--- src/rtl/serial_pkg.sv ---
// Shared definitions for the serial transmitter/receiver pair.
// Holds the default frame format, the receiver state encoding and a parity helper.
package serial_pkg;

  localparam int unsigned CLK_DIVIDER = 5;
  localparam int unsigned DATA_LEN    = 8;
  localparam int unsigned PARITY      = 1;
  localparam int unsigned PARITY_EVEN = 1;
  localparam int unsigned STOP_BIT    = 1;

  // Receiver states; enumerators are prefixed so they do not clash with PARITY above.
  typedef enum logic [2:0] {
    RxIdle   = 3'd0,
    RxStart  = 3'd1,
    RxData   = 3'd2,
    RxParity = 3'd3,
    RxStop   = 3'd4
  } rx_state_t;

  // Parity bit for the low 'len' bits of 'data': XOR for even parity, inverted for odd.
  function automatic logic calc_parity(input logic [31:0] data, input int unsigned len,
                                       input logic even);
    logic p;
    p = 1'b0;
    for (int i = 0; i < 32; i++) begin
      if (i < len) p = p ^ data[i];
    end
    return even ? p : ~p;
  endfunction

endpackage

--- src/rtl/serial_line_sync.sv ---
// Input synchronizer for the serial line.
// Ports:
//   clk_i   clock
//   rst_i   synchronous active-high reset (flops reset to idle-high)
//   line_i  asynchronous serial input
//   line_o  synchronized line
//   fall_o  high for the cycle in which line_o is 0 and was 1 the cycle before
module serial_line_sync #(
  parameter int unsigned SyncStages = 2
) (
  input  logic clk_i,
  input  logic rst_i,
  input  logic line_i,
  output logic line_o,
  output logic fall_o
);

  logic [SyncStages-1:0] sync_q, sync_d;
  logic                  prev_q, prev_d;

  always_comb begin
    sync_d = {sync_q[SyncStages-2:0], line_i};
    prev_d = sync_q[SyncStages-1];
  end

  always_ff @(posedge clk_i) begin
    if (rst_i) begin
      sync_q <= '1;
      prev_q <= 1'b1;
    end else begin
      sync_q <= sync_d;
      prev_q <= prev_d;
    end
  end

  assign line_o = sync_q[SyncStages-1];
  assign fall_o = ~line_o & prev_q;

endmodule

--- src/rtl/serial_receiver.sv ---
// Serial frame receiver: start bit, DataLen data bits LSB first, optional parity,
// StopBit stop bits, each ClkDivider cycles long. Recovered bytes land in a
// single-entry output register with a valid/ready handshake.
// Ports:
//   clk, rst     clock and synchronous active-high reset
//   SerialLine   serial input, idle high
//   DataOutput   held byte; DataValid marks it unconsumed; DataReady accepts it
//   ParityError  parity status of the held byte
//   FrameError   one-cycle pulse on a low stop sample
//   Overrun      one-cycle pulse when a completed frame is dropped
//   Busy         receiver is not idle
module serial_receiver
  import serial_pkg::*;
#(
  parameter int unsigned ClkDivider = CLK_DIVIDER,
  parameter int unsigned DataLen    = DATA_LEN,
  parameter int unsigned Parity     = PARITY,
  parameter int unsigned ParityEven = PARITY_EVEN,
  parameter int unsigned StopBit    = STOP_BIT,
  parameter int unsigned SyncStages = 2
) (
  input  logic               clk,
  input  logic               rst,
  input  logic               SerialLine,
  output logic [DataLen-1:0] DataOutput,
  output logic               DataValid,
  input  logic               DataReady,
  output logic               ParityError,
  output logic               FrameError,
  output logic               Overrun,
  output logic               Busy
);

  localparam int unsigned HalfBit = ClkDivider / 2;
  localparam int unsigned DivW    = $clog2(ClkDivider);
  localparam int unsigned BitW    = $clog2(DataLen + Parity + StopBit + 1);

  logic line_s, line_fall;

  serial_line_sync #(
    .SyncStages(SyncStages)
  ) u_sync (
    .clk_i (clk),
    .rst_i (rst),
    .line_i(SerialLine),
    .line_o(line_s),
    .fall_o(line_fall)
  );

  rx_state_t          state_q, state_d;
  logic [DivW-1:0]    div_q, div_d;
  logic [BitW-1:0]    bit_q, bit_d;
  logic [DataLen-1:0] shift_q, shift_d;
  logic               perr_pend_q, perr_pend_d;
  logic               frame_err_q, frame_err_d;
  logic               done;

  logic [DataLen-1:0] data_out_q, data_out_d;
  logic               valid_q, valid_d;
  logic               perr_q, perr_d;
  logic               overrun_q, overrun_d;

  // div_q counts 0..ClkDivider-1 within a bit; a sample is taken when it hits the
  // last count, so the first data sample lands ClkDivider cycles after the start sample.
  logic start_tick, bit_tick;
  assign start_tick = (div_q == DivW'(HalfBit - 1));
  assign bit_tick   = (div_q == DivW'(ClkDivider - 1));

  always_comb begin
    state_d     = state_q;
    div_d       = div_q + DivW'(1);
    bit_d       = bit_q;
    shift_d     = shift_q;
    perr_pend_d = perr_pend_q;
    frame_err_d = 1'b0;
    done        = 1'b0;
    case (state_q)
      RxIdle: begin
        div_d = '0;
        if (line_fall) begin
          state_d     = RxStart;
          bit_d       = '0;
          perr_pend_d = 1'b0;
        end
      end
      RxStart: begin
        if (start_tick) begin
          div_d   = '0;
          state_d = line_s ? RxIdle : RxData;
        end
      end
      RxData: begin
        if (bit_tick) begin
          div_d                = '0;
          shift_d              = shift_q >> 1;
          shift_d[DataLen-1]   = line_s;
          if (bit_q == BitW'(DataLen - 1)) begin
            bit_d   = '0;
            state_d = (Parity != 0) ? RxParity : RxStop;
          end else begin
            bit_d = bit_q + BitW'(1);
          end
        end
      end
      RxParity: begin
        if (bit_tick) begin
          div_d   = '0;
          state_d = RxStop;
          if (line_s != calc_parity(32'(shift_q), DataLen, ParityEven != 0)) begin
            perr_pend_d = 1'b1;
          end
        end
      end
      RxStop: begin
        if (bit_tick) begin
          div_d = '0;
          if (!line_s) begin
            frame_err_d = 1'b1;
            state_d     = RxIdle;
          end else if (bit_q == BitW'(StopBit - 1)) begin
            done    = 1'b1;
            state_d = RxIdle;
          end else begin
            bit_d = bit_q + BitW'(1);
          end
        end
      end
      default: state_d = RxIdle;
    endcase
  end

  // A completing frame loads if the register is empty or being drained this cycle.
  always_comb begin
    data_out_d = data_out_q;
    valid_d    = valid_q;
    perr_d     = perr_q;
    overrun_d  = 1'b0;
    if (valid_q && DataReady) valid_d = 1'b0;
    if (done) begin
      if (!valid_q || DataReady) begin
        data_out_d = shift_q;
        perr_d     = perr_pend_q;
        valid_d    = 1'b1;
      end else begin
        overrun_d = 1'b1;
      end
    end
  end

  always_ff @(posedge clk) begin
    if (rst) begin
      state_q     <= RxIdle;
      div_q       <= '0;
      bit_q       <= '0;
      shift_q     <= '0;
      perr_pend_q <= 1'b0;
      frame_err_q <= 1'b0;
      data_out_q  <= '0;
      valid_q     <= 1'b0;
      perr_q      <= 1'b0;
      overrun_q   <= 1'b0;
    end else begin
      state_q     <= state_d;
      div_q       <= div_d;
      bit_q       <= bit_d;
      shift_q     <= shift_d;
      perr_pend_q <= perr_pend_d;
      frame_err_q <= frame_err_d;
      data_out_q  <= data_out_d;
      valid_q     <= valid_d;
      perr_q      <= perr_d;
      overrun_q   <= overrun_d;
    end
  end

  assign DataOutput  = data_out_q;
  assign DataValid   = valid_q;
  assign ParityError = perr_q;
  assign FrameError  = frame_err_q;
  assign Overrun     = overrun_q;
  assign Busy        = (state_q != RxIdle);

endmodule

--- config.mk ---
export PLATFORM = asap7
export DESIGN_NAME = serial_receiver
export DESIGN_NICKNAME = d
export VERILOG_FILES = /design/src/rtl/serial_pkg.sv /design/src/rtl/serial_line_sync.sv /design/src/rtl/serial_receiver.sv
export SDC_FILE = /design/constraint.sdc
export NUM_CORES = 1
export LEC_CHECK = 0
export BUFFER_PORTS_ARGS = -buffer_cell BUFx4_ASAP7_75t_R
export CORE_ASPECT_RATIO = 1.4
export CORE_MARGIN = 0.5
export CORE_UTILIZATION = 55
export CORNER = TC
export DETAILED_ROUTE_END_ITERATION = 8
export PLACE_DENSITY = 0.76
export SLEW_MARGIN = 20
export SYNTH_ARGS = -nofsm -noshare
export SYNTH_HDL_FRONTEND = slang
export SYNTH_HIERARCHICAL = 1
export SYNTH_MINIMUM_KEEP_SIZE = 0
export SYNTH_SLANG_ARGS = --single-unit
--- constraint.sdc ---
# times in ps, capacitances in fF
create_clock -name clk -period 330 [get_ports clk]
set_input_delay 66 -clock clk [delete_from_list [all_inputs] [get_ports clk]]
set_output_delay 66 -clock clk [all_outputs]
set_load 1 [all_outputs]
==> results.cfg, run 1 <==
[run_status]
outcome = finished clean

[timing]
max_slew_margin = 0.695
setup_viol = 0
hold_viol = 0
slew_viol_final = 0
fin_tns_setup_ps = 0
worst_slew_pin_slew_ps = 97.7
timing.final.ws_setup_ps = 18.5
final.min_clock_period_ps = 312
period_share = 0.944
grt_setup_unrepaired = no
skew_ps = 5.04
fmax_mhz = 3210

[setup_path]
cp.required_ps = 264
path_class = reg -> out
startpoint_type = flop
r2r_start = state_q[2]
critPathMaxStageDelay_ps = 83
r2r-end = shift_q[7]
path_cells = BUFx3 > AND3x1 > INVx1 > BUFx4
cp_max_fo = 7
slowest_stage = DFFHQNx1
arrival_ps = 246
rr_worst_depth = 5
rrSetupSlack_ps = 45
end_kind = output pin

[place]
portBuffers = 16
placed_area_sq_um = 27.9
gp_congestion = 0.534
post-place-ws_ps = 50.6
post-dp-hpwl_um = 305

[synth]
netlist_area_sq_um = 25.4
synth.yosys.warnings = 33
syn_nets = 203
async_flop_share = 0
synth_seq_area_share = 0.391
ys_ff_latch = 34
synth_ff_type = DFFHQNx1
syn_inst = 199
synth_cell_types = 33
post_synth.cell_area_avg_sq_um = 0.127

[floorplan]
start_util = 0.571
die_h_um = 9.03
coreArea_sq_um = 44.4
die_area_sq_um = 60.9
ios = 17
rows = 29
die_x_um = 6.74

[finish]
layout-drive-gt1-share = 0.346
final_cell_mix = INVx1 (37), DFFHQNx1 (34), OA211x2 (20)
final_common_cell = INVx1
area_growth_syn_to_layout_pct = 13.2
nets = 220
design_area_sq_um = 28.7
num_antenna_cells = 0

[route]
wl_per_cell_um = 1.45
wl_m3_um = 221
wl_m2_um = 142
via_per_inst = 6.15
top_layer_used = M5
m4_length_um = 23
drt_wl_total_um = 398
ant_nets = 0
vias = 1690
drt-pass1-iter-count = 3
drcViolationCount = 0
drt_iter0_drc = 35

[clock_network]
clock_latency_ps = 52
cts_inserted_buffers = 5
postCtsResizedCells = 0
hold_buffers = 0
root_buffer = BUFx2
path_clk_slew_ps = 32
clock-sinks = 34
post-cts-setup-buffers = 0
cts_buffer_depth = 2
htreeDepth = 2
cts_tree = done

[power_and_ir_drop]
seq_power_share = 0.584
power_frac_clock = 0.360
powerDensity_nw_per_um2 = 7340
pwr-share-comb = 0.056
power_leakage_nw = 28.7
internal_power_w = 0.000163
power.net_switching_w = 0.0000474
p_sw_frac = 0.225
p_total_w = 0.000211
vdd_drop_max_uv = 4410

[global_route]
grt-ovfl-total = 0
grt_pass1_wl_um = 686
grt_max_degree = 23
grtUsageTotal = 0.0915
grt_pass1_vias = 1662

[hold_path]
holdPathEnd = state_q[2]
min_path_cells = 2
holdCritPathClass = in -> reg
worst_hold_startpoint = rst

[job]
drv_cap = 0
==> registers in the layout, summed over array words and instances, names as in the netlist <==
name           flops
DataOutput         8
DataValid          1
FrameError         1
Overrun            1
ParityError        1
bit_q              4
div_q              3
perr_pend_q        1
shift_q            8
state_q            3
u_sync/prev_q      1
u_sync/sync_q      2
==> power by group through the flow <==
stage	Clock, W	Combinational, W	Sequential (W)
2_1_floorplan	0	0.0000104	0.000128
3_3_place_gp	0	0.0000115	0.000129
3_5_place_dp	0	0.0000117	0.000129
4_1_cts	0.0000772	0.0000117	0.000123
5_1_grt	0.0000808	0.0000123	0.000123
6_report	0.0000758	0.0000117	0.000123
==> layout make-up <==
class | instances | area [sq um]
clock buffers | 8 | 0.758
fillers | 223 | 15.7
inverters | 40 | 1.82
multi-input cells | 115 | 12.5
flip-flops and latches | 34 | 9.91
well taps | 58 | 1.69
repair buffers | 20 | 1.98
==> metrics by stage <==
stage                      util  hold slack (ps)  cells
final                     0.646             36.2    275
after global routing      0.646             33.8    275
after CTS                 0.646             36.2    275
after detailed placement  0.629             46.5    267
after global placement    0.629             45.7    267
after floorplan               -             45.4    199
==> cell families (layout without fill, tap and decap cells) <==
family | Yosys count | count (layout) | share of synthesized area
AO/OA/AOI/OAI | 54 | 54 | 0.248
XOR/XNOR | 8 | 8 | 0.0506
buffers and inverters | 50 | 68 | 0.115
flip-flops | 34 | 34 | 0.391
AND/OR/NAND/NOR | 53 | 53 | 0.196
==> synth_stat cells (2+ instances only) <==
master / instances / area share
AND2x2: 4 / 0.014
AND3x1: 7 / 0.024
AND4x1: 3 / 0.012
AO21x1: 13 / 0.045
AO221x1: 3 / 0.017
AO32x1: 3 / 0.014
AOI21x1: 4 / 0.018
BUFx2: 5 / 0.014
BUFx3: 2 / 0.0069
BUFx6f: 2 / 0.012
DFFHQNx1: 34 / 0.39
INVx1: 37 / 0.064
INVx2: 2 / 0.0046
NAND2x1: 17 / 0.059
NOR2x1: 4 / 0.014
OA211x2: 20 / 0.092
OA21x2: 4 / 0.016
OAI22x1: 2 / 0.012
OR2x2: 3 / 0.010
OR3x1: 7 / 0.024
OR4x1: 4 / 0.016
XNOR2x2: 8 / 0.051
==> routing by layer <==
layer | up-vias | global-route usage
M6 | 0 | 0
M4 | 16 | 0.0260
M7 | - | 0
M2 | 898 | 0.176
M1 | 704 | -
M3 | 72 | 0.204
M5 | 0 | 0.0328
==> worst max path at each step <==
| stage | start | end | slack [ps] | depth (start not counted) |
|---|---|---|---|---|
| floorplan | u_sync/sync_q[1] | ParityError | 67 | 8 |
| global placement | state_q[2] | shift_q[4] | 57 | 5 |
| detailed placement | state_q[2] | shift_q[1] | 51 | 5 |
| CTS | state_q[1] | Busy | 18 | 4 |
| global route | state_q[1] | Busy | 9 | 4 |
| finish | state_q[1] | Busy | 18 | 4 |
==> worst max-delay path: cells and delay by family (launching register included) <==
kind / cells / cell delay, ps
AND/OR/NAND/NOR: 1 / 36
flip-flops: 1 / 83
buffers and inverters: 3 / 74
(Power assumes the default switching activity.)
==> run 2, diff against run 1 <==
- CORE_MARGIN: 0.5 -> unset
==> results.cfg, run 2 (synthesis gave the netlist of run 1 again) <==
[run_status]
outcome = finished clean

[setup_path]
slowest_stage = DFFHQNx1
cp_max_fo = 7
arrival_ps = 247
startpoint_type = flop
cp.required_ps = 264
path_cells = BUFx3 > AND3x1 > INVx1 > BUFx4
path_class = reg -> out
path_buf_inv = 3
end_kind = output pin
cp_top_family = flip-flops
critPathMaxStageDelay_ps = 83

[timing]
setup_viol = 0
worst_slew_pin_slew_ps = 99.1
max_slew_margin = 0.690
period_share = 0.948
hold_viol = 0
whs_ps = 36.0
slew_viol_final = 0
fmax_mhz = 3200
skew_ps = 4.39
fin_tns_setup_ps = 0
final.min_clock_period_ps = 313
timing.final.ws_setup_ps = 17.1
grt_setup_unrepaired = no

[clock_network]
hold_buffers = 0
path_clk_slew_ps = 34
root_buffer = BUFx2
postCtsResizedCells = 0
clock_latency_ps = 53
post-cts-setup-buffers = 0
cts_tree = done
cts_buffer_depth = 2
htreeDepth = 2
clock-sinks = 34
cts_inserted_buffers = 5

[route]
wl_m3_um = 229
drt_wl_total_um = 406
drcViolationCount = 0
ant_nets = 0
drt_iter0_drc = 21
via_per_inst = 6.20
m4_length_um = 27
wl_m2_um = 137
wl_per_cell_um = 1.48
vias = 1705
drt-pass1-iter-count = 2

[power_and_ir_drop]
powerDensity_nw_per_um2 = 8310
power_leakage_nw = 29.4
vdd_drop_max_uv = 5030

[finish]
design_area_sq_um = 29.1
stdcell_count = 275
final_cell_mix = INVx1 (37), DFFHQNx1 (34), OA211x2 (20)
multi_input_area_sq_um = 12.5
nets = 220
num-fill-cells = 234
final_common_cell = INVx1
layout-drive-gt1-share = 0.346
regArea_sq_um = 9.91
num_antenna_cells = 0
area_growth_syn_to_layout_pct = 14.6

[place]
placed_cells = 267
gp_congestion = 0.509
portBuffers = 16
placed_area_sq_um = 27.9
post-dp-hpwl_um = 314
post-place-ws_ps = 48.8

[global_route]
grt_pass1_vias = 1641
grtUsageTotal = 0.0680
grt_pass1_wl_um = 674
grt-ovfl-total = 0
grt_max_degree = 20

[floorplan]
die_x_um = 7.74
ios = 17
die_area_sq_um = 77.6
die_h_um = 10.0
rows = 29
start_util = 0.571
coreArea_sq_um = 44.4

[hold_path]
holdCritPathClass = in -> reg

[job]
drv_cap = 0
## run 2: worst reg2reg max path, delay by kind of cell (launching register included)
family          cells  stage delay (ps)
buf+inv             1               30
simple gates        3              112
flops               1               94
compound gates      1               38
## run 2: worst paths after layout
kind / from / endpoint / slack [ps] / cells after the start
worst min-delay path: rst / bit_q[0] / 36 / 2
worst max-delay path: state_q[1] / Busy / 17 / 4
worst max register to register: state_q[2] / shift_q[4] / 45 / 5
worst min register to register: u_sync/sync_q[0] / u_sync/sync_q[1] / 46 / 1
## run 2: routing by layer
metal,part of all wire,track usage
M7,0,0
M6,0,0
M5,0.030,0.0253
M4,0.067,0.0264
M3,0.56,0.156
M2,0.34,0.119
## run 2: layout make-up
cell class	instances	area share
clock buffers	8	0.0386
inverters	40	0.0627
multi-input cells	115	0.431
flip-flops and latches	34	0.341
well taps	58	0.0582
repair buffers	20	0.0682
## run 2: per-stage QoR
step | utilization | power (W)
2_1_floorplan | - | 0.000138
3_3_place_gp | 0.629 | 0.000140
3_5_place_dp | 0.629 | 0.000140
4_1_cts | 0.655 | 0.000242
5_1_grt | 0.655 | 0.000245
6_report | 0.655 | 0.000241
## run 2: power by group
group / switching (W) / internal, W / total (W)
logic: 0.00000676 / 0.00000500 / 0.0000118
registers: 0.00000133 / 0.000122 / 0.000123
clock network: 0.0000431 / 0.0000635 / 0.000107
total: 0.0000512 / 0.000190 / 0.000241
==> run 3, diff against run 2 <==
- CORE_MARGIN: unset -> 2
- CORE_UTILIZATION: 55 -> 53
- PLACE_DENSITY: 0.76 -> 0.77
- clock period: 330 -> 265 ps (I/O delays scaled with it)
==> results.cfg, run 3 (synthesis gave the netlist of run 1 again) <==
[setup_path]
cp_top_family = compound AO/OA/AOI/OAI gates
cp_max_fo = 3
path_class = reg -> reg
path_buf_inv = 3
cp.required_ps = 303
path_cells = INVx4 > BUFx6f > NOR2x2 > INVx1 > OA211x2 > AO221x1 > OA21x2 > AOI211x1
slowest_stage = DFFHQNx1
end_kind = flop
arrival_ps = 295
critPathMaxStageDelay_ps = 71
startpoint_type = flop

[finish]
area_growth_syn_to_layout_pct = 20.6
layout-drive-gt1-share = 0.403
stdcell_count = 291
num-fill-cells = 248
final_common_cell = INVx1
final_cell_mix = INVx1 (36), DFFHQNx1 (33), OA211x2 (20)
nets = 236
num_antenna_cells = 0

[timing]
hold_viol = 0
setup_viol = 0
grt_setup_unrepaired = no
skew_ps = 4.85
max_slew_margin = 0.684
fmax_mhz = 3880
final.min_clock_period_ps = 258
slew_viol_final = 0
fin_tns_setup_ps = 0
period_share = 0.972
worst_slew_pin_slew_ps = 101

[place]
placed_cells = 274
gp_congestion = 0.492
post-dp-hpwl_um = 355
portBuffers = 16

[global_route]
grtUsageTotal = 0.0487
grt_max_degree = 19
grt_pass1_wl_um = 776
grt_pass1_vias = 1786
grt-ovfl-total = 0

[floorplan]
ios = 17
rows = 29
coreArea_sq_um = 45.2
die_h_um = 12.2
die_area_sq_um = 120
start_util = 0.560
die_x_um = 9.85

[route]
drt_iter0_drc = 27
vias = 1808
ant_nets = 0
via_per_inst = 6.21
drt-pass1-iter-count = 3
drcViolationCount = 0
drt_wl_total_um = 464
wl_per_cell_um = 1.59

[clock_network]
cts_buffer_depth = 2
clock_latency_ps = 52
clock-sinks = 34
htreeDepth = 2
hold_buffers = 0
cts_inserted_buffers = 5
cts_tree = done
root_buffer = BUFx2
path_clk_slew_ps = 32

[hold_path]
holdCritPathClass = in -> reg

[power_and_ir_drop]
vdd_drop_max_uv = 4880
powerDensity_nw_per_um2 = 8730
power_leakage_nw = 33.2

[run_status]
outcome = finished clean

[job]
drv_cap = 0
==> run 3: cell count changes in the layout (fill, tap and decap cells not counted) <==
cell      before  now
INVx2          2    3
AND3x4         0    1
BUFx3          4   14
BUFx24         1    0
AND3x1         7    6
DFFHQNx1      34   33
INVx1         37   36
DFFHQNx2       0    1
BUFx6f         0    6
BUFx2          5    6
==> run 3: final timing paths <==
path,slack (ps),start,cells past startpoint,endpoint
worst min-delay path,22,rst,2,bit_q[3]
worst max-delay path,7,u_sync/sync_q[1],8,state_q[0]
worst max register to register,7,u_sync/sync_q[1],8,state_q[0]
worst min register to register,46,u_sync/sync_q[0],1,u_sync/sync_q[1]
==> run 3: metal layers <==
layer / global-route usage / up-vias / routed length, um
M1: - / 736 / -
M2: 0.0873 / 984 / 157
M3: 0.116 / 71 / 271
M4: 0.0173 / 17 / 25
M5: 0.0121 / 0 / 10
M6: 0 / 0 / 0
M7: 0 / - / 0
==> run 3: final cells by class <==
type | count | area [sq um] | share of cell area
clock buffers | 8 | 0.758 | 0.0248
flip-flops and latches | 34 | 9.93 | 0.325
well taps | 58 | 1.69 | 0.0553
multi-input cells | 115 | 12.6 | 0.413
repair buffers | 36 | 3.73 | 0.122
inverters | 40 | 1.84 | 0.0601
==> run 3: power breakdown <==
group / total, W / internal, W / switching, W / leakage [nW]
logic: 0.0000192 / 0.00000904 / 0.0000102 / 24.8
clock network: 0.0000955 / 0.0000454 / 0.0000501 / 0.853
registers: 0.000152 / 0.000152 / 0.000000722 / 7.49
total: 0.000267 / 0.000206 / 0.0000610 / 33.2
==> run 3: stage by stage <==
step	hold slack, ps	util	area, sq um	setup slack [ps]	power, W
after floorplan	45.4	-	25.4	2.20	0.000172
after global placement	46.0	0.635	28.7	8.56	0.000175
after detailed placement	46.8	0.635	28.7	6.31	0.000176
after CTS	22.1	0.666	30.1	1.08	0.000267
after global routing	19.1	0.676	30.6	0.629	0.000273
final	22.2	0.676	30.6	7.41	0.000267
==> run 3: timing repair <==
item / 4_1_cts / 5_1_grt
endpoints found under the setup margin: 1 / 11
gates resized for setup: 4 / 0
setup buffers: 5 / 4
